`src/rtl/afe_parameters_pkg.sv`:
```
// Per-AFE receiver constants and the output mask-mode encoding.
package afe_parameters_pkg;

  localparam int unsigned AFE_NUM = 3;

  // AFE 0: type 2 (id lookup), AFE 1: type 1 (id + sub-id), AFE 2: type 0 (plain id).
  localparam int unsigned AFE_RX_TYPE          [AFE_NUM] = '{2, 1, 0};
  localparam int unsigned AFE_RX_DATA_W        [AFE_NUM] = '{32, 32, 16};
  localparam int unsigned AFE_RX_NUM_L2CHS     [AFE_NUM] = '{4, 4, 8};
  localparam int unsigned AFE_RX_CHID_WIDTH    [AFE_NUM] = '{4, 2, 4};
  localparam int unsigned AFE_RX_CHID_LSB      [AFE_NUM] = '{26, 28, 12};
  localparam int unsigned AFE_RX_SUBCHID_WIDTH [AFE_NUM] = '{0, 2, 0};
  localparam int unsigned AFE_RX_SUBCHID_LSB   [AFE_NUM] = '{0, 26, 0};
  localparam int unsigned AFE_RX_FLAG_WIDTH    [AFE_NUM] = '{1, 2, 0};
  localparam int unsigned AFE_RX_FLAG_LSB      [AFE_NUM] = '{25, 24, 0};
  localparam int unsigned AFE_FLAG_MASK        [AFE_NUM] = '{1, 1, 0};
  localparam int unsigned AFE_PL_DATA_W        [AFE_NUM] = '{24, 16, 12};

  localparam logic [31:0] AFE_RX_MASK_PL [AFE_NUM] = '{32'h00FF_FFFF, 32'h0000_FFFF,
                                                       32'h0000_0FFF};
  localparam logic [31:0] AFE_RX_MASK_FL [AFE_NUM] = '{32'h02FF_FFFF, 32'h0300_FFFF,
                                                       32'h0000_0FFF};

  typedef enum logic [1:0] {
    AfeMaskPl   = 2'd0,
    AfeMaskFl   = 2'd1,
    AfeMaskRaw  = 2'd2,
    AfeMaskSext = 2'd3
  } afe_mask_mode_e;

  // Zero-width fields still need a 1-bit port.
  function automatic int unsigned max1(input int unsigned v);
    return (v > 1) ? v : 1;
  endfunction

endpackage

```
`src/rtl/afe_rx_dec_fifo.sv`:
```
// Small synchronous FIFO; head word is presented combinationally from storage.
module afe_rx_dec_fifo #(
  parameter int unsigned Depth = 4,
  parameter int unsigned Width = 8
) (
  input  logic             clk_i,
  input  logic             rst_i,
  input  logic             push_i,
  input  logic [Width-1:0] wdata_i,
  input  logic             pop_i,
  output logic             valid_o,
  output logic             full_o,
  output logic [Width-1:0] rdata_o
);

  localparam int unsigned AW = $clog2(Depth);

  logic [AW-1:0]    wr_ptr_q, wr_ptr_d, rd_ptr_q, rd_ptr_d;
  logic [AW:0]      cnt_q, cnt_d;
  logic [Width-1:0] mem_q [Depth];
  logic [Width-1:0] mem_d [Depth];
  logic             wr_en, rd_en;

  assign valid_o = (cnt_q != '0);
  assign full_o  = (cnt_q == (AW+1)'(Depth));
  assign rdata_o = mem_q[rd_ptr_q];
  // A pop in the same cycle frees the slot, so a push to a full FIFO still lands.
  assign wr_en   = push_i & (~full_o | pop_i);
  assign rd_en   = pop_i & valid_o;

  // Pointer, occupancy and storage next-state.
  always_comb begin
    wr_ptr_d = wr_ptr_q;
    rd_ptr_d = rd_ptr_q;
    cnt_d    = cnt_q;
    mem_d    = mem_q;
    if (wr_en) begin
      mem_d[wr_ptr_q] = wdata_i;
      wr_ptr_d        = wr_ptr_q + AW'(1);
    end
    if (rd_en) begin
      rd_ptr_d = rd_ptr_q + AW'(1);
    end
    case ({wr_en, rd_en})
      2'b10:   cnt_d = cnt_q + (AW+1)'(1);
      2'b01:   cnt_d = cnt_q - (AW+1)'(1);
      default: cnt_d = cnt_q;
    endcase
  end

  // Control state; reset empties the FIFO immediately.
  always_ff @(posedge clk_i or posedge rst_i) begin
    if (rst_i) begin
      wr_ptr_q <= '0;
      rd_ptr_q <= '0;
      cnt_q    <= '0;
    end else begin
      wr_ptr_q <= wr_ptr_d;
      rd_ptr_q <= rd_ptr_d;
      cnt_q    <= cnt_d;
    end
  end

  // Storage needs no reset; readers only see it while valid_o is high.
  always_ff @(posedge clk_i) begin
    mem_q <= mem_d;
  end

endmodule

```
`src/rtl/afe_rx_chan_decoder.sv`:
```
// Decodes AFE receiver words into L2-channel targets, formats them and queues them.
module afe_rx_chan_decoder
  import afe_parameters_pkg::*;
#(
  parameter int unsigned AFE_IDX    = 0,
  parameter int unsigned FIFO_DEPTH = 4,
  localparam int unsigned DW  = AFE_RX_DATA_W[AFE_IDX],
  localparam int unsigned NL2 = AFE_RX_NUM_L2CHS[AFE_IDX],
  localparam int unsigned CW  = AFE_RX_CHID_WIDTH[AFE_IDX],
  localparam int unsigned SW  = max1(AFE_RX_SUBCHID_WIDTH[AFE_IDX]),
  localparam int unsigned FW  = max1(AFE_RX_FLAG_WIDTH[AFE_IDX]),
  localparam int unsigned LW  = max1($clog2(NL2))
) (
  input  logic              clk_i,
  input  logic              rst_i,
  input  logic              cfg_en_i,
  input  logic [NL2-1:0]    cfg_ch_en_i,
  input  logic [1:0]        cfg_mask_mode_i,
  input  logic [NL2*CW-1:0] cfg_l2ch_chid_i,
  input  logic              cfg_clr_i,
  input  logic              afe_valid_i,
  output logic              afe_ready_o,
  input  logic [DW-1:0]     afe_data_i,
  output logic              out_valid_o,
  input  logic              out_ready_i,
  output logic [31:0]       out_data_o,
  output logic [LW-1:0]     out_l2ch_o,
  output logic [SW-1:0]     out_subch_o,
  output logic [NL2*FW-1:0] flags_o,
  output logic [15:0]       drop_cnt_o,
  output logic              overflow_o
);

  localparam int unsigned RX_TYPE     = AFE_RX_TYPE[AFE_IDX];
  localparam int unsigned CHID_LSB    = AFE_RX_CHID_LSB[AFE_IDX];
  localparam int unsigned SUBCHID_LSB = AFE_RX_SUBCHID_LSB[AFE_IDX];
  localparam int unsigned FLAG_LSB    = AFE_RX_FLAG_LSB[AFE_IDX];
  localparam int unsigned PLW         = AFE_PL_DATA_W[AFE_IDX];
  localparam logic [31:0] MASK_PL     = AFE_RX_MASK_PL[AFE_IDX];
  localparam logic [31:0] MASK_FL     = AFE_RX_MASK_FL[AFE_IDX];
  localparam logic [31:0] PL_LO_MASK  = 32'((64'd1 << PLW) - 64'd1);
  localparam bit          CAPTURE     = (AFE_FLAG_MASK[AFE_IDX] == 1) &&
                                        (AFE_RX_FLAG_WIDTH[AFE_IDX] > 0);
  localparam int unsigned EW          = 32 + LW + SW;

  logic [CW-1:0]     chid;
  logic [SW-1:0]     subch;
  logic [FW-1:0]     flags;
  logic [LW-1:0]     l2ch;
  logic              hit;
  logic [31:0]       data32, pl_lo, fmt;
  logic              push_req, pop, drop;
  logic              fifo_valid, fifo_full;
  logic [EW-1:0]     fifo_rdata;
  logic [NL2*FW-1:0] flags_q, flags_d;
  logic [15:0]       drop_cnt_q, drop_cnt_d;
  logic              overflow_q, overflow_d;

  assign afe_ready_o = ~rst_i;

  // Field extraction and channel mapping.
  always_comb begin
    chid  = afe_data_i[CHID_LSB +: CW];
    subch = (RX_TYPE == 1) ? afe_data_i[SUBCHID_LSB +: SW] : '0;
    flags = afe_data_i[FLAG_LSB +: FW];
    hit   = 1'b0;
    l2ch  = '0;
    if (RX_TYPE == 2) begin
      // Descending scan so the lowest matching index is the one left standing.
      for (int i = NL2 - 1; i >= 0; i--) begin
        if (cfg_ch_en_i[i] && (cfg_l2ch_chid_i[i*CW +: CW] == chid)) begin
          hit  = 1'b1;
          l2ch = LW'(i);
        end
      end
    end else if (32'(chid) < NL2) begin
      l2ch = LW'(chid);
      hit  = cfg_ch_en_i[l2ch];
    end
  end

  // Output word formatting.
  always_comb begin
    data32 = 32'(afe_data_i);
    pl_lo  = data32 & MASK_PL;
    unique case (afe_mask_mode_e'(cfg_mask_mode_i))
      AfeMaskPl:   fmt = pl_lo;
      AfeMaskFl:   fmt = data32 & MASK_FL;
      AfeMaskRaw:  fmt = data32;
      AfeMaskSext: fmt = pl_lo[PLW-1] ? (pl_lo | ~PL_LO_MASK) : pl_lo;
      default:     fmt = pl_lo;
    endcase
  end

  assign push_req = afe_valid_i & afe_ready_o & cfg_en_i & hit;
  assign pop      = fifo_valid & out_ready_i;
  assign drop     = push_req & fifo_full & ~pop;

  afe_rx_dec_fifo #(
    .Depth (FIFO_DEPTH),
    .Width (EW)
  ) u_fifo (
    .clk_i   (clk_i),
    .rst_i   (rst_i),
    .push_i  (push_req),
    .wdata_i ({fmt, l2ch, subch}),
    .pop_i   (out_ready_i),
    .valid_o (fifo_valid),
    .full_o  (fifo_full),
    .rdata_o (fifo_rdata)
  );

  // Sticky flags and drop counter; a same-cycle capture or increment overrides the clear.
  always_comb begin
    flags_d    = flags_q;
    drop_cnt_d = drop_cnt_q;
    overflow_d = drop;
    if (cfg_clr_i && !(CAPTURE && push_req)) begin
      flags_d = '0;
    end
    if (cfg_clr_i && !drop) begin
      drop_cnt_d = '0;
    end
    if (CAPTURE && push_req) begin
      flags_d[l2ch*FW +: FW] = flags_q[l2ch*FW +: FW] | flags;
    end
    if (drop && (drop_cnt_q != 16'hFFFF)) begin
      drop_cnt_d = drop_cnt_q + 16'd1;
    end
  end

  // Status registers.
  always_ff @(posedge clk_i or posedge rst_i) begin
    if (rst_i) begin
      flags_q    <= '0;
      drop_cnt_q <= '0;
      overflow_q <= 1'b0;
    end else begin
      flags_q    <= flags_d;
      drop_cnt_q <= drop_cnt_d;
      overflow_q <= overflow_d;
    end
  end

  // Outputs read zero whenever nothing is queued.
  always_comb begin
    out_valid_o = fifo_valid;
    out_data_o  = fifo_valid ? fifo_rdata[EW-1 -: 32] : '0;
    out_l2ch_o  = fifo_valid ? fifo_rdata[SW +: LW] : '0;
    out_subch_o = fifo_valid ? fifo_rdata[SW-1:0] : '0;
  end

  assign flags_o    = flags_q;
  assign drop_cnt_o = drop_cnt_q;
  assign overflow_o = overflow_q;

endmodule
```
`config.mk`:
```
export PLATFORM = asap7
export DESIGN_NAME = afe_rx_chan_decoder
export DESIGN_NICKNAME = d
export VERILOG_FILES = /design/src/rtl/afe_parameters_pkg.sv /design/src/rtl/afe_rx_dec_fifo.sv /design/src/rtl/afe_rx_chan_decoder.sv
export SDC_FILE = /design/constraint.sdc
export NUM_CORES = 1
export LEC_CHECK = 0
export ABC_AREA = 1
export BUFFER_PORTS_ARGS = -buffer_cell BUFx2_ASAP7_75t_R
export CORE_MARGIN = 1.2
export CORE_UTILIZATION = 45
export CORNER = TC
export DETAILED_ROUTE_END_ITERATION = 8
export PLACE_DENSITY = 0.71
export SLEW_MARGIN = 20
export SYNTH_ARGS = -nofsm -noshare
export SYNTH_HDL_FRONTEND = slang
export SYNTH_SLANG_ARGS = --single-unit
```
`constraint.sdc`:
```
# times in ps, capacitances in fF
create_clock -name clk_i -period 330 [get_ports clk_i]
set_input_delay 33 -clock clk_i [delete_from_list [all_inputs] [get_ports clk_i]]
set_output_delay 33 -clock clk_i [all_outputs]
set_load 1 [all_outputs]
```
`asap7_excerpts/config.mk`:
```
# From asap7/config.mk (excerpt)
# The design's config.mk overrides what is set with ?=.
export DONT_USE_CELLS          = *x1p*_ASAP7* *xp*_ASAP7*
export DONT_USE_CELLS          += SDF* ICG*
export PLACE_DENSITY ?= 0.60
export MIN_ROUTING_LAYER       ?= M2
export MIN_CLK_ROUTING_LAYER   ?= M4
export MAX_ROUTING_LAYER       ?= M7
```
`asap7_excerpts/tech.lef`:
```
# From asap7/lef/asap7_tech_1x_201209.lef (excerpt)
LAYER M1
  TYPE ROUTING ;
  DIRECTION VERTICAL ;
  PITCH 0.036 ;
  WIDTH 0.018 ;
END M1
LAYER M2
  TYPE ROUTING ;
  DIRECTION HORIZONTAL ;
  WIDTH 0.018 ;
  PITCH 0.045 0.036 ;
END M2
LAYER M3
  TYPE ROUTING ;
  DIRECTION VERTICAL ;
  PITCH 0.036 ;
  WIDTH 0.018 ;
END M3
LAYER M4
  TYPE ROUTING ;
  DIRECTION HORIZONTAL ;
  PITCH 0.048 ;
  WIDTH 0.024 ;
END M4
LAYER M5
  TYPE ROUTING ;
  DIRECTION VERTICAL ;
  PITCH 0.048 ;
  WIDTH 0.024 ;
END M5
LAYER M6
  TYPE ROUTING ;
  DIRECTION HORIZONTAL ;
  PITCH 0.064 ;
  WIDTH 0.032 ;
END M6
LAYER M7
  TYPE ROUTING ;
  DIRECTION VERTICAL ;
  PITCH 0.064 ;
  WIDTH 0.032 ;
  TYPE ROUTING ;
  DIRECTION VERTICAL ;
END M7
# From asap7/lef/asap7sc7p5t_28_R_1x_220121a.lef (excerpt)
SITE asap7sc7p5t
  CLASS CORE ;
  SIZE 0.054 BY 0.270 ;
END asap7sc7p5t
```
`asap7_excerpts/setRC.tcl`:
```
# From asap7/setRC.tcl (excerpt)
# kohm/um and fF/um, for estimates until the routed wires are extracted.
set_layer_rc -layer M2 -resistance 4.62311E-02 -capacitance 1.84542E-01
set_layer_rc -layer M3 -resistance 3.63251E-02 -capacitance 1.53955E-01
set_layer_rc -layer M4 -resistance 2.03083E-02 -capacitance 1.89434E-01
set_layer_rc -layer M5 -resistance 1.93005E-02 -capacitance 1.71593E-01
set_layer_rc -layer M6 -resistance 1.18619E-02 -capacitance 1.76146E-01
set_layer_rc -layer M7 -resistance 1.25311E-02 -capacitance 1.47030E-01
set_wire_rc -signal -resistance 3.23151E-02 -capacitance 1.73323E-01
set_wire_rc -clock -resistance 5.13971E-02 -capacitance 1.44549E-01
```
`asap7_excerpts/cells.lib`:
```
/* Parts of the Liberty data used for synthesis and timing (excerpt, values as in the source).
   Cells: for some kinds of gate, the type with the most instances after synthesis of run 1. Some
   cells of the worst setup path after layout of run 1 are included. Some of that path's arcs have
   their delay table, in full. Of an arc's conditions, only those that set its delay on the path are
   kept. All files have the units and conditions of the first. Everything else is left out. */
/* asap7/lib/NLDM/asap7sc7p5t_AO_RVT_TT_nldm_211120.lib.gz */
library (asap7sc7p5t_AO_RVT_TT_nldm_211120) {
  delay_model : table_lookup;
  capacitive_load_unit (1,ff);
  leakage_power_unit : "1pW";
  time_unit : "1ps";
  voltage_unit : "1V";
  nom_temperature : 25;
  nom_voltage : 0.7;
  operating_conditions (PVT_0P7V_25C) {
    process : 1;
    temperature : 25;
    voltage : 0.7;
  }
  lu_table_template (delay_template_7x7_x1) {
    variable_1 : input_net_transition;
    variable_2 : total_output_net_capacitance;
  }
  cell (AO21x1_ASAP7_75t_R) {
    area : 0.08748;
    leakage_power () {
      value : 121.333;
    }
    pin (Y) {
      direction : output;
      function : "(A1 * A2) + (B)";
      max_capacitance : 46.08;
      timing () {
        related_pin : "B";
        timing_sense : positive_unate;
        timing_type : combinational;
        when : "(!A1 * A2)";
        cell_fall (delay_template_7x7_x1) {
          index_1 ("5, 10, 20, 40, 80, 160, 320");
          index_2 ("0.72, 1.44, 2.88, 5.76, 11.52, 23.04, 46.08");
          values ( \
            "20.81, 23.8612, 29.1279, 38.7999, 57.5879, 94.9455, 169.559", \
            "22.0584, 25.1099, 30.3734, 40.0511, 58.8442, 96.2096, 170.819", \
            "24.6174, 27.6486, 32.9208, 42.6057, 61.4042, 98.7667, 173.379", \
            "28.9417, 32.0751, 37.433, 47.1668, 65.987, 103.329, 177.942", \
            "35.149, 38.4277, 43.9538, 53.8348, 72.8262, 110.203, 184.794", \
            "44.1108, 47.6239, 53.3742, 63.4855, 82.4563, 120.003, 194.66", \
            "57.3373, 61.3034, 67.5283, 77.9373, 96.9572, 134.506, 209.271" \
          );
        }
      }
    }
    pin (A1) {
      direction : input;
      capacitance : 0.556025;
      rise_capacitance : 0.556025;
      fall_capacitance : 0.547479;
    }
    pin (A2) {
      direction : input;
      capacitance : 0.57002;
      rise_capacitance : 0.57002;
      fall_capacitance : 0.56961;
    }
    pin (B) {
      direction : input;
      capacitance : 0.570737;
      rise_capacitance : 0.56451;
      fall_capacitance : 0.570737;
    }
  }
}
/* asap7/lib/NLDM/asap7sc7p5t_INVBUF_RVT_TT_nldm_220122.lib.gz */
library (asap7sc7p5t_INVBUF_RVT_TT_nldm_211120) {
  lu_table_template (delay_template_7x7_x1) {
    variable_1 : input_net_transition;
    variable_2 : total_output_net_capacitance;
  }
  cell (BUFx2_ASAP7_75t_R) {
    area : 0.0729;
    pin (Y) {
      direction : output;
      function : "A";
      max_capacitance : 92.16;
      timing () {
        related_pin : "A";
        timing_sense : positive_unate;
        timing_type : combinational;
        cell_rise (delay_template_7x7_x1) {
          index_1 ("5, 10, 20, 40, 80, 160, 320");
          index_2 ("1.44, 2.88, 5.76, 11.52, 23.04, 46.08, 92.16");
          values ( \
            "17.1391, 20.4947, 26.5415, 38.1179, 60.9729, 106.576, 197.685", \
            "18.9382, 22.2233, 28.3809, 39.8884, 62.7182, 108.327, 199.436", \
            "22.2077, 25.515, 31.5351, 43.0399, 65.9169, 111.526, 202.637", \
            "27.6291, 31.04, 37.1229, 48.6769, 71.4952, 117.088, 208.215", \
            "34.9755, 38.488, 44.615, 56.2311, 79.1033, 124.755, 215.846", \
            "44.65, 48.4698, 54.6971, 66.3408, 89.2373, 135.164, 226.117", \
            "56.8816, 61.3067, 67.9985, 79.7046, 102.412, 148.057, 239.265" \
          );
        }
      }
    }
    pin (A) {
      direction : input;
      capacitance : 0.534279;
      rise_capacitance : 0.534279;
      fall_capacitance : 0.53423;
    }
  }
}
/* asap7/lib/NLDM/asap7sc7p5t_OA_RVT_TT_nldm_211120.lib.gz */
library (asap7sc7p5t_OA_RVT_TT_nldm_211120) {
  cell (OAI21x1_ASAP7_75t_R) {
    area : 0.11664;
    leakage_power () {
      value : 140.085;
    }
    pin (Y) {
      direction : output;
      function : "(!A1 * !A2) + (!B)";
      max_capacitance : 46.08;
    }
    pin (A1) {
      direction : input;
      capacitance : 1.1124;
      rise_capacitance : 1.1124;
      fall_capacitance : 1.09705;
    }
    pin (A2) {
      direction : input;
      capacitance : 0.952497;
      rise_capacitance : 0.952497;
      fall_capacitance : 0.952422;
    }
    pin (B) {
      direction : input;
      capacitance : 1.25069;
      rise_capacitance : 1.24855;
      fall_capacitance : 1.25069;
    }
  }
}
/* asap7/lib/NLDM/asap7sc7p5t_SEQ_RVT_TT_nldm_220123.lib */
library (asap7sc7p5t_SEQ_RVT_TT_nldm_220123) {
  lu_table_template (delay_template_7x7) {
    variable_1 : input_net_transition;
    variable_2 : total_output_net_capacitance;
  }
  cell (DFFASRHQNx1_ASAP7_75t_R) {
    area : 0.37908;
    pin (QN) {
      direction : output;
      function : "IQN";
      max_capacitance : 46.08;
      timing () {
        related_pin : "CLK";
        timing_sense : non_unate;
        timing_type : rising_edge;
        cell_rise (delay_template_7x7) {
          index_1 ("5, 10, 20, 40, 80, 160, 320");
          index_2 ("0.72, 1.44, 2.88, 5.76, 11.52, 23.04, 46.08");
          values ( \
            "51.286, 56.4726, 65.0016, 79.1087, 103.387, 149.391, 240.437", \
            "53.0107, 58.1956, 66.7304, 80.8384, 105.117, 151.12, 242.151", \
            "56.3661, 61.5683, 70.0939, 84.197, 108.496, 154.343, 245.679", \
            "61.9452, 67.1315, 75.668, 89.7751, 114.05, 160.054, 251.087", \
            "69.8395, 75.034, 83.5705, 97.6775, 121.97, 167.944, 259.157", \
            "80.5917, 85.7686, 94.3048, 108.414, 132.658, 178.637, 269.669", \
            "94.6007, 99.7828, 108.309, 122.414, 146.703, 192.672, 283.54" \
          );
        }
      }
    }
    pin (CLK) {
      direction : input;
      capacitance : 0.462899;
      rise_capacitance : 0.462899;
      fall_capacitance : 0.461096;
    }
    pin (D) {
      direction : input;
      capacitance : 0.561679;
      rise_capacitance : 0.561679;
      fall_capacitance : 0.558755;
    }
    pin (RESETN) {
      direction : input;
      capacitance : 0.73979;
      rise_capacitance : 0.73979;
      fall_capacitance : 0.737324;
    }
    pin (SETN) {
      direction : input;
      capacitance : 1.07945;
      rise_capacitance : 1.07724;
      fall_capacitance : 1.07945;
    }
    ff (IQN,IQNN) {
      clear : "!SETN";
      clocked_on : "CLK";
      next_state : "!D";
      preset : "!RESETN";
    }
  }
  cell (DFFHQNx1_ASAP7_75t_R) {
    area : 0.2916;
    leakage_power () {
      value : 229.737;
    }
    pin (QN) {
      direction : output;
      function : "IQN";
      max_capacitance : 46.08;
    }
    pin (CLK) {
      direction : input;
      capacitance : 0.474736;
      rise_capacitance : 0.474467;
      fall_capacitance : 0.474736;
    }
    pin (D) {
      direction : input;
      capacitance : 0.558822;
      rise_capacitance : 0.558822;
      fall_capacitance : 0.555706;
    }
    ff (IQN,IQNN) {
      clocked_on : "CLK";
      next_state : "!D";
    }
  }
}
/* asap7/lib/NLDM/asap7sc7p5t_SIMPLE_RVT_TT_nldm_211120.lib.gz */
library (asap7sc7p5t_SIMPLE_RVT_TT_nldm_211120) {
  cell (NOR2x1_ASAP7_75t_R) {
    area : 0.08748;
    leakage_power () {
      value : 82.0628;
    }
    pin (Y) {
      direction : output;
      function : "(!A * !B)";
      max_capacitance : 46.08;
    }
    pin (A) {
      direction : input;
      capacitance : 1.00136;
      rise_capacitance : 0.963743;
      fall_capacitance : 1.00136;
    }
    pin (B) {
      direction : input;
      capacitance : 1.01718;
      rise_capacitance : 1.01718;
      fall_capacitance : 1.01471;
    }
  }
}
```
Yosys cells after proc, flatten, opt, wreduce, memory -nomap -nowiden:

Cells that the tools add are included.

* magnitude comparators: 5
* shift operators: 1
* reductions and logical operators: 15
* multiplexer cells: 27
* bitwise logic cells: 14
* eq/ne operators: 11
* $add $sub $neg: 5

Operator list (count)
* bitwise mux 140 bit: 1
* one-hot mux 32 bit (4 select lines): 1
* two-way mux 35 bit: 3
* binary-select mux 35 bit (select 2 bit): 1
* demux 35 bit (select 2 bit): 1
* two-way mux 32 bit: 2
* two-way mux 16 bit: 2
* adder 16 x 1 -> 16 bit (second input constant): 1
* == test 4 bit: 4
* inequality test 16 bit (second input constant): 1
* two-way mux 2 bit: 5
* logical AND 1 bit: 9
* two-way mux 4 bit: 2
* bitwise AND 1 bit: 7
* == test 2 bit (second input constant): 3
* >= comparator 3 bit (second input constant): 2
* two-way mux 1 bit: 6
* inverter 2 -> 3 bit: 2
* one-hot mux 3 bit (2 select lines): 1
* adder 2 x 1 -> 2 bit (second input constant): 2
* bitwise mux 4 bit: 1
* == test 2 x 1 -> 1 bit (second input constant): 2
* nonzero test 2 bit: 2
* indexed part select 4 x 3 -> 1 bit: 1
* 12 further kinds: 16

* register bits after elaboration: 168
* word-level logic and storage cells: 88
* input port bits: 60
* output and inout port bits: 58

Longest topological paths before layout:

Gate-level depths: netlist of run 1.

* depth after elaboration: 13
* depth in mapped cells: 13
* gate-level depth less buffers: 11

Cells and area by module:

From an unflattened synthesis of run 1, not the netlist that was laid out.

* cells, all modules: 1027
* area total of the unflattened synthesis: 135.492 um2

Modules (own cells, without submodules)
* afe_rx_dec_fifo: cells an instance 772, instances 1, seq. area each 43.478 um2, area an instance 102.818 um2
* afe_rx_chan_decoder: cells an instance 255, instances 1, seq. area each 7.961 um2, area an instance 32.674 um2

Worst setup path after synthesis of run 1:

No wires, ideal clock.

* path kind: input -> register
* start point: in rst_i
* end point: reg drop_cnt_q[2] (netlist: drop_cnt_o[2])
* data required time: 301.4 ps
* data arrival time: 353.9 ps
* setup time: 28.6 ps
* path slack: -52.5 ps
* path buffers: 1
* cell stages on the path: 9
* path through: INVx1 > AND3x1 > INVx1 > AOI21x1 > NAND2x2 > NAND2x2 > OAI21x1 > BUFx6f > OAI21x1

* cells in the longest elaborated chain, start to end: 9
* elaborated cells between the ends (all ways): 11

Ends and longest elaborated chain
* from (decl): line afe_rx_chan_decoder.sv:15 `input logic rst_i,`
* inverter 1 bit *: line afe_rx_chan_decoder.sv:59 `assign afe_ready_o = ~rst_i;`
* bitwise AND 1 bit * (3 in series): line afe_rx_chan_decoder.sv:95 `assign push_req = afe_valid_i & afe_ready_o & cfg_en_i & hit;`
* bitwise AND 1 bit * (2 in series): line afe_rx_chan_decoder.sv:97 `assign drop = push_req & fifo_full & ~pop;`
* logical NOT 1 bit: line afe_rx_chan_decoder.sv:121 `if (cfg_clr_i && !drop) begin`
* logical AND 1 bit: line afe_rx_chan_decoder.sv:121
* nonzero test 2 bit (no line)
* to (signal assigned): line afe_rx_chan_decoder.sv:140 `drop_cnt_q <= drop_cnt_d;`
* to (decl): line afe_rx_chan_decoder.sv:56 `logic [15:0] drop_cnt_q, drop_cnt_d;`

Mark *: on every way between the ends. The rest lies on a longest branch, timed or not.
A chain may end at the register's enable or synchronous reset.

Worst setup path in the final report of run 1:

* start point: reg u_fifo.rd_ptr_q[1]
* end point: out out_data_o[27]

* cells in the longest elaborated chain, start to end: 5

Ends and longest elaborated chain
* from (decl): line afe_rx_dec_fifo.sv:18 `logic [AW-1:0] wr_ptr_q, wr_ptr_d, rd_ptr_q, rd_ptr_d;`
* from (signal assigned): line afe_rx_dec_fifo.sv:59 `rd_ptr_q <= rd_ptr_d;`
* inverter 2 -> 3 bit (not written as such): line afe_rx_dec_fifo.sv:26 `assign rdata_o = mem_q[rd_ptr_q];`
* binary-select mux 35 bit (select 2 bit): line afe_rx_dec_fifo.sv:26
* two-way mux 35 bit (not written as such) (2 in series): line afe_rx_dec_fifo.sv:26
* two-way mux 32 bit: line afe_rx_chan_decoder.sv:148 `out_data_o = fifo_valid ? fifo_rdata[EW-1 -: 32] : '0;`
* to (decl): line afe_rx_chan_decoder.sv:26 `output logic [31:0] out_data_o,`

No other way between the ends. The select of a mux whose other input is x is not followed.

The excerpt's cells in the synthesized netlist of run 1:

Instances and area
* AO21x1: count 264, area 23.095 um2
* DFFHQNx1: count 136, area 39.658 um2
* OAI21x1: count 112, area 13.064 um2
* NOR2x1: count 79, area 6.911 um2
* BUFx2: count 44, area 3.208 um2
* DFFASRHQNx1: count 28, area 10.614 um2
* types not in the excerpt (25): count 287, area 29.743 um2
* total: count 950, area 126.292 um2

Cell delays on the worst setup path of the routed design of run 1:

Loads are pin plus wire capacitance. Wire resistance can move a delay away from a plain table lookup.

* path kind: register -> output
* clock arrival at the launching flip-flop: 85.0 ps

Arcs
* DFFASRHQNx1: pins CLK->QN, edge in and out rise->rise, wire delay to the input 0.0 ps, input slew 18.2 ps, fanout 2, load capacitance 1.90 fF, arc delay 63.7 ps
* BUFx3: pins A->Y, edge in and out rise->rise, wire delay to the input 0.0 ps, input slew 30.8 ps, fanout 1, load capacitance 3.77 fF, arc delay 26.8 ps
* INVx6: pins A->Y, edge in and out rise->fall, wire delay to the input 0.4 ps, input slew 16.2 ps, fanout 6, load capacitance 13.77 fF, arc delay 13.3 ps
* BUFx6f: pins A->Y, edge in and out fall->fall, wire delay to the input 4.1 ps, input slew 24.5 ps, fanout 8, load capacitance 7.74 fF, arc delay 25.8 ps
* AO21x1: pins A1->Y, edge in and out fall->fall, wire delay to the input 1.4 ps, input slew 15.0 ps, fanout 1, load capacitance 0.61 fF, arc delay 22.3 ps
* AO21x1: pins B->Y, edge in and out fall->fall, wire delay to the input 0.0 ps, input slew 9.8 ps, fanout 1, load capacitance 1.05 fF, arc delay 23.4 ps
* AOI21x1: pins A2->Y, edge in and out fall->rise, wire delay to the input 0.1 ps, input slew 12.1 ps, fanout 1, load capacitance 0.74 fF, arc delay 12.2 ps
* BUFx2: pins A->Y, edge in and out rise->rise, wire delay to the input 0.1 ps, input slew 23.5 ps, fanout 1, load capacitance 1.60 fF, arc delay 23.4 ps

* data arrival time: 302.1 ps
* data required time: 297.0 ps
* path slack: -5.1 ps

==> summary.txt, run 1 <==
Cells and area
  – Fill cells: 1,433
  – Sequential cell area: 50.3 um^2
  – Area growth, synth to finish: 19.1%
  – Fraction of layout cells with a size suffix above 1: 28.1%
  – Commonest non-fill, non-tap cell in the layout: AO21x1
  – Antenna cells: 0
  – Final net count: 1,209
  – Design Area, Final: 150 um^2
  – Commonest non-fill, non-tap cells in the layout: AO21x1, BUFx2, DFFHQNx1, OAI21x1, NOR2x1
  – Multi-input gate area: 65.4 um^2

Global routing
  – First-pass GRT wire length: 4150 um
  – Vias in the first global route: 8,412
  – Largest net degree at the start of global routing: 36
  – GRT Overall Usage: 8.68%
  – Grt ovf: 0

Route
  – Routed via count: 8,918
  – M4 wire length: 246 um
  – ANT nets after route: 0
  – Initial drt markers: 135
  – Pre-antenna DRT Iters: 4
  – Routed length on M2: 1080 um
  – M3 wire len: 1270 um
  – DRC viols: 0
  – Vias per cell: 6.95
  – Detailed Route WL: 2640 um
  – Routed len/inst: 2.06 um

Worst hold path
  – Hold crit path type: primary input to register

Critical path
  – Crit path to: out_data_o[27]
  – Reg2Reg Setup Slack: 23 ps
  – Arrival time at the worst endpoint: 302 ps
  – CP Class: register to output port
  – Crit Path Max Fanout: 8
  – R2R Path Start: drop_cnt_o[6]
  – CP Capture Type: output port
  – Startpoint type of the worst setup path: register
  – R2R depth: 8
  – Reg2reg end: drop_cnt_o[2]
  – Worst Path Required: 297 ps
  – Crit. Startpoint: u_fifo.rd_ptr_q[1]

Outcome
  – Status: finished with violations
  – Failing checks: negative setup slack

Flow run
  – Max cap viols: 0

Place
  – IO buf count: 116
  – DP Wirelength: 1690 um
  – DP Worst Slack: -0.315 ps
  – Routability cong.: 0.528
  – DP Area: 137 um^2

Timing
  – RSZ-0062 raised after global routing: yes
  – Worst slew pin tran: 137 ps
  – Max_slew headroom: 57.3%
  – Fin worst setup slack: -5.13 ps
  – Clk_skew: 6.51 ps
  – Fmax: 2.98 GHz
  – Period utilization: 102%
  – Final hold vios: 0
  – Setup-failing EPs final: 34
  – Slew Limit Fails: 0
  – Final worst path period need: 335 ps

Yosys
  – Dominant synthesized flop cell: DFFHQNx1
  – Synth Warn #: 1
  – Synthesized flop and latch total: 164
  – Adder-cell share of the synthesized area: 0%
  – Xor/xnor share of the synthesized area: 4.11%
  – Post-synthesis compound-gate area fraction: 33.9%
  – Yosys cell types: 31
  – Mapped Area: 126 um^2
  – Mean cell area of the mapped netlist: 0.133 um^2
  – Post-synthesis simple-gate area fraction: 13.7%
  – Largest family of logic cells by synthesized area: compound AO/OA/AOI/OAI gates
  – Ys async rst share: 17.1%
  – Register area share after synthesis: 39.8%
  – Mapped Cells: 950

Die
  – Core region area: 275 um^2
  – Die Width: 19.2 um
  – IO Pins: 118
  – Starting Density: 46.0%
  – Rows: 61
  – Die Span Y: 19.2 um
  – Die area: 367 um^2

CTS
  – Worst-path clk slew: 18 ps
  – H-tree depth: 4
  – CTS Root Buffer Type: BUFx4
  – CTS Sinks: 164
  – CTS tree: built
  – Longest Clk Path Bufs: 2
  – Clock Latency Late Sink: 87 ps
  – Number of buffers created by CTS: 17

Pwr
  – Total power: 2.98 mW
  – Power Density: 19,800 mW/mm^2
  – P_leak: 129 nW
  – Worst vdd ir: 10,400 uV
## metrics by stage
stage | instances | setup TNS [ps] | util, % | hold slack, ps
2_1_floorplan | 977 | 0 | - | 41.2
3_3_place_gp | 1183 | 0 | 49.7 | 56.8
3_5_place_dp | 1183 | -0.315 | 49.7 | 56.5
4_1_cts | 1278 | -35.7 | 54.2 | 3.24
5_1_grt | 1284 | -412 | 54.7 | 2.09
6_report | 1284 | -70.0 | 54.7 | 4.63
## repair_timing
action	in CTS	in global routing
endpoints found under the hold margin	158	0
cloned	4	5
resized for setup	30	24
hold buffers	56	0
setup buffers	3	1
pin swaps	7	3
setup endpoints to repair	34	34
## sequential cells by signal (all words and copies together), names as in the netlist
name             count
u_fifo.mem_q       136
drop_cnt_o          16
flags_o              4
u_fifo.cnt_q         3
u_fifo.rd_ptr_q      2
u_fifo.wr_ptr_q      2
overflow_o           1
## layout make-up
class / instances / share of cell area [%]
clock buffer: 24 / 3.66
clock inverter: 8 / 0.804
inverter: 80 / 2.44
multi-input combinational: 637 / 43.5
sequential: 164 / 33.4
tap: 122 / 2.37
tie: 29 / 0.843
timing repair buffer: 220 / 13.0
## worst max-delay path: stages, from the launching register on
cell	delay (ps)
DFFASRHQNx1	64
BUFx3	27
INVx6	13
BUFx6f	26
AO21x1	22
AO21x1	23
AOI21x1	12
BUFx2	23
## cell usage after synthesis, types with 9 or more instances
library cell | instances | area share, %
AO21x1 | 264 | 18
DFFHQNx1 | 136 | 31
OAI21x1 | 112 | 10
NOR2x1 | 79 | 5.5
INVx1 | 76 | 2.6
BUFx2 | 44 | 2.5
AOI21x1 | 40 | 3.7
NAND2x1 | 29 | 2.0
DFFASRHQNx1 | 28 | 8.4
NAND3x1 | 22 | 2.8
XOR2x2 | 21 | 2.7
AO21x2 | 10 | 0.81
OA21x2 | 10 | 0.81
BUFx6f | 9 | 1.0
## power by group
group | leakage (nW) | total [mW] | internal [mW] | switching (mW)
registers | 34.0 | 1.01 | 0.893 | 0.115
clock network | 9.45 | 0.614 | 0.368 | 0.246
logic | 85.5 | 1.36 | 0.714 | 0.641
## worst min-delay path by stage
stage / from / endpoint / slack, ps / cells past startpoint
2_1_floorplan: afe_data_i[7] / u_fifo.mem_q[10] / 41 / 1
3_3_place_gp: drop_cnt_o[9] / drop_cnt_o[9] / 57 / 1
3_5_place_dp: drop_cnt_o[11] / drop_cnt_o[11] / 56 / 1
4_1_cts: cfg_clr_i / drop_cnt_o[15] / 3 / 5
5_1_grt: afe_data_i[13] / u_fifo.mem_q[16] / 2 / 4
6_report: afe_data_i[14] / u_fifo.mem_q[17] / 5 / 4
## cell families (layout without fill, tap and decap cells)
family	count (synthesis)	in the layout
flops	164	164
xor+xnor	32	32
buf+inv	147	332
compound gates	436	436
other cells	2	29
simple gates	169	169
## per-layer routing
metal	share of wire [%]	track usage (%)
M7	0	0
M5	1.7	1.61
M4	9.3	2.67
M6	0	0
M2	41	21.0
M3	48	17.2
No activity file was read; power rests on OpenSTA's default activity.
==> run 2: changes to the inputs <==
PLACE_DENSITY = 0.68   (was 0.71)
==> summary.txt, run 2 (synthesized netlist as in run 1, its figures left out) <==
Outcome
  – Status: finished with violations
  – Failing checks: negative setup slack

Pwr
  – NetSw: 0.999 mW (-0.33%)
  – Worst vdd ir: 10,200 uV (-1.9%)
  – Internal power: 1.98 mW (+0.38%)
  – Clock share of power: 18.7% (-1.9 points)
  – P_leak: 132 nW (+2.1%)
  – Total power: 2.98 mW (+0.14%)
  – Switch share: 33.5% (-0.16 points)
  – Power Density: 19,700 mW/mm^2 (-0.62%)
  – Flop pwr share: 33.8% (about the same)
  – Comb power frac: 47.5% (+2.0 points)

Critical path
  – CP Capture Type: output port
  – Arrival time at the worst endpoint: 304 ps (+2 ps)
  – CP Class: register to output port
  – Startpoint type of the worst setup path: register
  – Worst Path Required: 297 ps (about the same)
  – R2R depth: 9 (+1)
  – Crit Path Max Fanout: 6 (-2)
  – Reg2Reg Setup Slack: 18 ps (-5 ps)
  – Reg2reg end: u_fifo.mem_q[81]
  – R2R Path Start: u_fifo.cnt_q[0]

CTS
  – Longest Clk Path Bufs: 2 (unchanged)
  – CTS Root Buffer Type: BUFx4
  – Clock Latency Late Sink: 87 ps (about the same)
  – Number of buffers created by CTS: 17 (unchanged)
  – CTS Sinks: 164 (unchanged)
  – CTS tree: built
  – Worst-path clk slew: 17 ps (about the same)
  – H-tree depth: 4 (unchanged)

Global routing
  – GR Layer Usage M4: 2.64% (-0.032 points)
  – Routing usage on M3: 17.7% (+0.52 points)
  – Vias in the first global route: 8,532 (+1.4%)
  – Largest net degree at the start of global routing: 36 (unchanged)
  – First-pass GRT wire length: 4210 um (+1.4%)
  – Grt ovf: 0 (unchanged)
  – GRT Overall Usage: 8.80% (+0.12 points)
  – Busiest grt layer: M2
  – M2 Use GR: 20.6% (-0.33 points)

Timing
  – Worst Hold Slack: 3.83 ps (-0.799 ps)
  – Setup-failing EPs final: 27 (-21%)
  – Fin worst setup slack: -6.82 ps (-1.69 ps)
  – Fmax: 2.97 GHz (-0.50%)
  – Slew Limit Fails: 0 (unchanged)
  – Final worst path period need: 337 ps (+1.69 ps)
  – Clk_skew: 7.39 ps (+0.882 ps)
  – Max_slew headroom: 57.8% (+0.49 points)
  – Final hold vios: 0 (unchanged)
  – RSZ-0062 raised after global routing: yes
  – Period utilization: 102% (+0.51 points)
  – Worst slew pin tran: 135 ps (-1.56 ps)

Route
  – M4 wire length: 245 um (-0.41%)
  – DRC viols: 0 (unchanged)
  – Pre-antenna DRT Iters: 3 (-1)
  – Routed len/inst: 2.02 um (-1.7%)
  – Initial drt markers: 106 (-21%)
  – Routed via count: 8,962 (+0.49%)
  – Vias per cell: 6.90 (-0.67%)
  – Detailed Route WL: 2630 um (-0.53%)
  – M3 wire len: 1280 um (+0.87%)
  – ANT nets after route: 0 (unchanged)
  – Routed length on M2: 1040 um (-3.9%)

Cells and area
  – Commonest non-fill, non-tap cell in the layout: AO21x1
  – Antenna cells: 0 (unchanged)
  – Number of flip-flops under the largest register name: 136 (unchanged)
  – Commonest non-fill, non-tap cells in the layout: AO21x1, BUFx2, DFFHQNx1, OAI21x1, NOR2x1
  – Post-route non-filler standard cell count: 1,299 (+1.2%)
  – Final net count: 1,225 (+1.3%)
  – Fraction of layout cells with a size suffix above 1: 29.0% (+0.92 points)
  – Most flops, register: u_fifo.mem_q
  – Area growth, synth to finish: 20.0%
  – Design Area, Final: 152 um^2 (+0.77%)

Flow run
  – Max cap viols: 0 (unchanged)

Die
  – Rows: 61 (unchanged)
  – IO Pins: 118 (unchanged)
  – Die Width: 19.2 um (unchanged)
  – Die area: 367 um^2 (unchanged)
  – Core region area: 275 um^2 (unchanged)
  – Starting Density: 46.0% (unchanged)
  – Die Span Y: 19.2 um (unchanged)

Place
  – Placed insts: 1,191 (+0.68%)
  – DP Area: 137 um^2 (+0.60%)
  – DP Wirelength: 1700 um (+0.69%)
  – IO buf count: 116 (unchanged)
  – Routability cong.: 0.527 (-0.15%)

Worst hold path
  – Hold endpoint: u_fifo.mem_q[74]
  – Hold crit path type: primary input to register
  – Min-delay src: afe_data_i[1]
  – Hold Path Cell Cnt: 4 (unchanged)
==> run 2: changes by cell type in the layout (fill, tap and decap cells not counted), moves of 2 or more <==
| cell | delta |
|---|---|
| BUFx10 | -2 |
| BUFx24 | -2 |
| BUFx3 | +19 |
| BUFx2 | -11 |
| INVx3 | +2 |
| BUFx6f | +5 |
| BUFx16f | -2 |
| BUFx12f | +6 |
==> run 2: how the worst max path moves through the flow <==
stage	from	to	slack, ps	cells after the start
floorplan	rst_i	drop_cnt_o[2]	3	9
global placement	afe_data_i[27]	drop_cnt_o[0]	6	12
detailed placement	afe_data_i[27]	drop_cnt_o[0]	3	12
CTS	u_fifo.rd_ptr_q[1]	out_data_o[26]	-7	8
global route	u_fifo.rd_ptr_q[1]	out_data_o[26]	-20	8
finish	u_fifo.rd_ptr_q[1]	out_data_o[26]	-7	8
==> run 2: final cells by class <==
cell class,count,area (um^2)
tap,122,3.56
multi-input combinational,637,65.4
inverter,80,3.67
timing repair buffer,236,21.8
fill,1470,123
clock buffer,24,4.96
clock inverter,7,0.671
tie,29,1.27
sequential,164,50.3
==> run 2: per-stage QoR <==
step	setup slack (ps)	utilization (%)	setup TNS [ps]
detailed placement	3.45	50.0	0
CTS	-6.75	54.6	-119
floorplan	2.61	-	0
finish	-6.82	55.2	-90.7
global route	-20.2	55.2	-558
global placement	6.29	50.0	0
==> run 2: repair_timing <==
item	4_1_cts	5_1_grt
setup buffers	7	8
cloned	6	1
endpoints found under the setup margin	35	35
endpoints found under the hold margin	160	0
resized for setup	62	17
hold buffers	56	0
pin swaps	3	12
==> run 2: power by group through the flow <==
stage / logic (mW) / registers [mW] / clock network [mW]
after detailed placement: 1.22 / 1.03 / 0
final: 1.42 / 1.01 / 0.559
after global placement: 1.21 / 1.03 / 0
after global routing: 1.49 / 1.02 / 0.580
after CTS: 1.37 / 1.01 / 0.563
after floorplan: 0.987 / 1.01 / 0
==> run 2: metal layers <==
metal,part of all wire (%),vias to the layer above
M2,40,4860
M7,0,-
M1,-,3587
M6,0,0
M5,2.3,0
M4,9.3,69
M3,49,446
==> run 2: critical path, stage by stage, from the launching register on <==
cell	delay, ps
DFFASRHQNx1	59
BUFx6f	24
INVx6	10
BUFx12f	19
BUFx12f	17
AO21x1	21
AO21x1	25
AOI21x1	16
BUFx3	22
==> run 3: changes to the inputs <==
RECOVER_POWER = 100   (was default)
==> summary.txt, run 3 (synthesized netlist as in run 1, its figures left out) <==
Outcome
  – Status: finished with violations
  – Failing checks: negative setup slack

CTS
  – CTS tree: built
  – Number of buffers created by CTS: 17 (unchanged)
  – Longest Clk Path Bufs: 2 (unchanged)
  – Worst-path clk slew: 17 ps (about the same)
  – H-tree depth: 4 (unchanged)
  – Clock Latency Late Sink: 87 ps (about the same)
  – CTS Sinks: 164 (unchanged)
  – CTS Root Buffer Type: BUFx4

Worst hold path
  – Hold crit path type: primary input to register
  – Min-delay src: afe_data_i[1]

Critical path
  – Cell Chain, Critical Path: BUFx6f -> INVx6 -> BUFx12f -> BUFx12f -> AO21x1 -> AO21x1 -> AOI21x1 -> BUFx3
  – CP max stage cell: DFFASRHQNx1
  – Startpoint type of the worst setup path: register
  – Crit. Startpoint: u_fifo.rd_ptr_q[1]
  – Slowest Stage Delay on Critical Path: 59 ps (about the same)
  – Buffers & Inverters on Critical Path: 5 (unchanged)
  – CP top delay family: buffers and inverters
  – Arrival time at the worst endpoint: 303 ps (about the same)
  – CP Capture Type: output port
  – CP Class: register to output port
  – R2R Path Start: u_fifo.cnt_q[0]
  – Crit Path Max Fanout: 6 (unchanged)
  – Worst Path Required: 297 ps (about the same)

Pwr
  – NetSw: 0.997 mW (-0.12%)
  – Flop pwr share: 33.8% (about the same)
  – Worst vdd ir: 10,200 uV (about the same)
  – Total power: 2.98 mW (about the same)
  – Internal power: 1.98 mW (about the same)
  – Comb power frac: 47.5% (about the same)
  – Switch share: 33.5% (about the same)
  – Power Density: 19,700 mW/mm^2 (+0.19%)
  – P_leak: 130 nW (-0.94%)
  – Clock share of power: 18.7% (about the same)

Die
  – Rows: 61 (unchanged)
  – Die Width: 19.2 um (unchanged)
  – Die area: 367 um^2 (unchanged)
  – Die Span Y: 19.2 um (unchanged)
  – Starting Density: 46.0% (unchanged)
  – Core region area: 275 um^2 (unchanged)
  – IO Pins: 118 (unchanged)

Route
  – M3 wire len: 1280 um (+0.23%)
  – Initial drt markers: 102 (-3.8%)
  – M4 wire length: 242 um (-1.2%)
  – Vias per cell: 6.92 (+0.26%)
  – Routed via count: 8,985 (+0.26%)
  – ANT nets after route: 0 (unchanged)
  – Detailed Route WL: 2630 um (unchanged)
  – Routed length on M2: 1040 um (about the same)
  – Pre-antenna DRT Iters: 3 (unchanged)
  – Routed len/inst: 2.02 um (unchanged)
  – DRC viols: 0 (unchanged)

Timing
  – Final hold vios: 0 (unchanged)
  – Fmax: 2.97 GHz (+0.11%)
  – Fin worst setup slack: -6.45 ps (+0.368 ps)
  – Worst Hold Slack: 3.94 ps (+0.116 ps)
  – Clk_skew: 7.16 ps (-0.236 ps)
  – RSZ-0062 raised after global routing: yes
  – Final worst path period need: 336 ps (-0.368 ps)
  – Period utilization: 102% (-0.11 points)
  – Setup-failing EPs final: 30 (+11%)
  – Slew Limit Fails: 0 (unchanged)
  – Max_slew headroom: 57.7% (-0.085 points)
  – Worst slew pin tran: 135 ps (+0.273 ps)

Cells and area
  – Most flops, register: u_fifo.mem_q
  – Area growth, synth to finish: 19.7%
  – Commonest non-fill, non-tap cell in the layout: AO21x1
  – Antenna cells: 0 (unchanged)
  – Number of flip-flops under the largest register name: 136 (unchanged)
  – Commonest non-fill, non-tap cells in the layout: AO21x1, BUFx2, DFFHQNx1, OAI21x1, NOR2x1
  – Fraction of layout cells with a size suffix above 1: 28.7% (-0.25 points)
  – Final net count: 1,225 (unchanged)

Global routing
  – Vias in the first global route: 8,532 (unchanged)
  – Largest net degree at the start of global routing: 36 (unchanged)
  – GRT Overall Usage: 8.80% (unchanged)
  – Grt ovf: 0 (unchanged)
  – First-pass GRT wire length: 4210 um (unchanged)

Flow run
  – Max cap viols: 0 (unchanged)

Place
  – Routability cong.: 0.527 (unchanged)
  – IO buf count: 116 (unchanged)
  – DP Wirelength: 1700 um (unchanged)
[run 3: per-stage QoR]
stage / setup WS [ps] / util [%] / setup TNS (ps) / std cells / instance area [um^2]
final: -6.45 / 55.0 / -84.6 / 1299 / 151
after global routing: -20.2 / 55.0 / -1112 / 1299 / 151
after detailed placement: 3.45 / 50.0 / 0 / 1191 / 137
after floorplan: 2.61 / - / 0 / 977 / 128
after CTS: -6.75 / 54.6 / -119 / 1291 / 150
after global placement: 6.29 / 50.0 / 0 / 1191 / 137
[run 3: final timing paths]
path | endpoint | slack (ps) | cells past startpoint
setup reg to reg | u_fifo.mem_q[11] | -1 | 9
hold reg to reg | drop_cnt_o[9] | 57 | 1
hold / removal | u_fifo.mem_q[74] | 4 | 4
max in group asynchronous | u_fifo.cnt_q[1] | 265 | 5
setup / recovery | out_data_o[26] | -6 | 8
min in group asynchronous | drop_cnt_o[4] | 23 | 5
[run 3: tightest hold or removal path: cells and delay by family]
| family | cells | cell delay, ps |
|---|---|---|
| buf+inv | 3 | 51 |
| compound gates | 1 | 21 |
[run 3: area by class of cell]
class	instances	area [um^2]
fillers	1479	124
multi-input cells	637	65.4
flip-flops and latches	164	50.3
repair buffers	236	21.4
clock buffers	24	4.96
inverters	80	3.63
well taps	122	3.56
tie cells	29	1.27
clock inverters	7	0.671
[run 3: repair_timing]
item                                    4_1_cts  5_1_grt
gates cloned                                  6        1
pin swaps                                     3       12
gates resized for setup                      62       17
setup buffers                                 7        8
endpoints found under the setup margin       35       35
hold buffers                                 56        0
endpoints found under the hold margin       160        0
[run 3: layer usage]
metal	global-route usage [%]	part of all wire [%]	vias up
M5	2.03	2.3	0
M1	-	-	3587
M4	2.64	9.2	67
M2	20.6	40	4895
M6	0	0	0
M3	17.7	49	436
M7	0	0	-
[run 3: power groups by stage]
stage	Sequential (mW)	Combinational [mW]	Clock (mW)
after floorplan	1.01	0.987	0
after global placement	1.03	1.21	0
after detailed placement	1.03	1.22	0
after CTS	1.01	1.37	0.563
after global routing	1.02	1.49	0.580
final	1.01	1.41	0.558
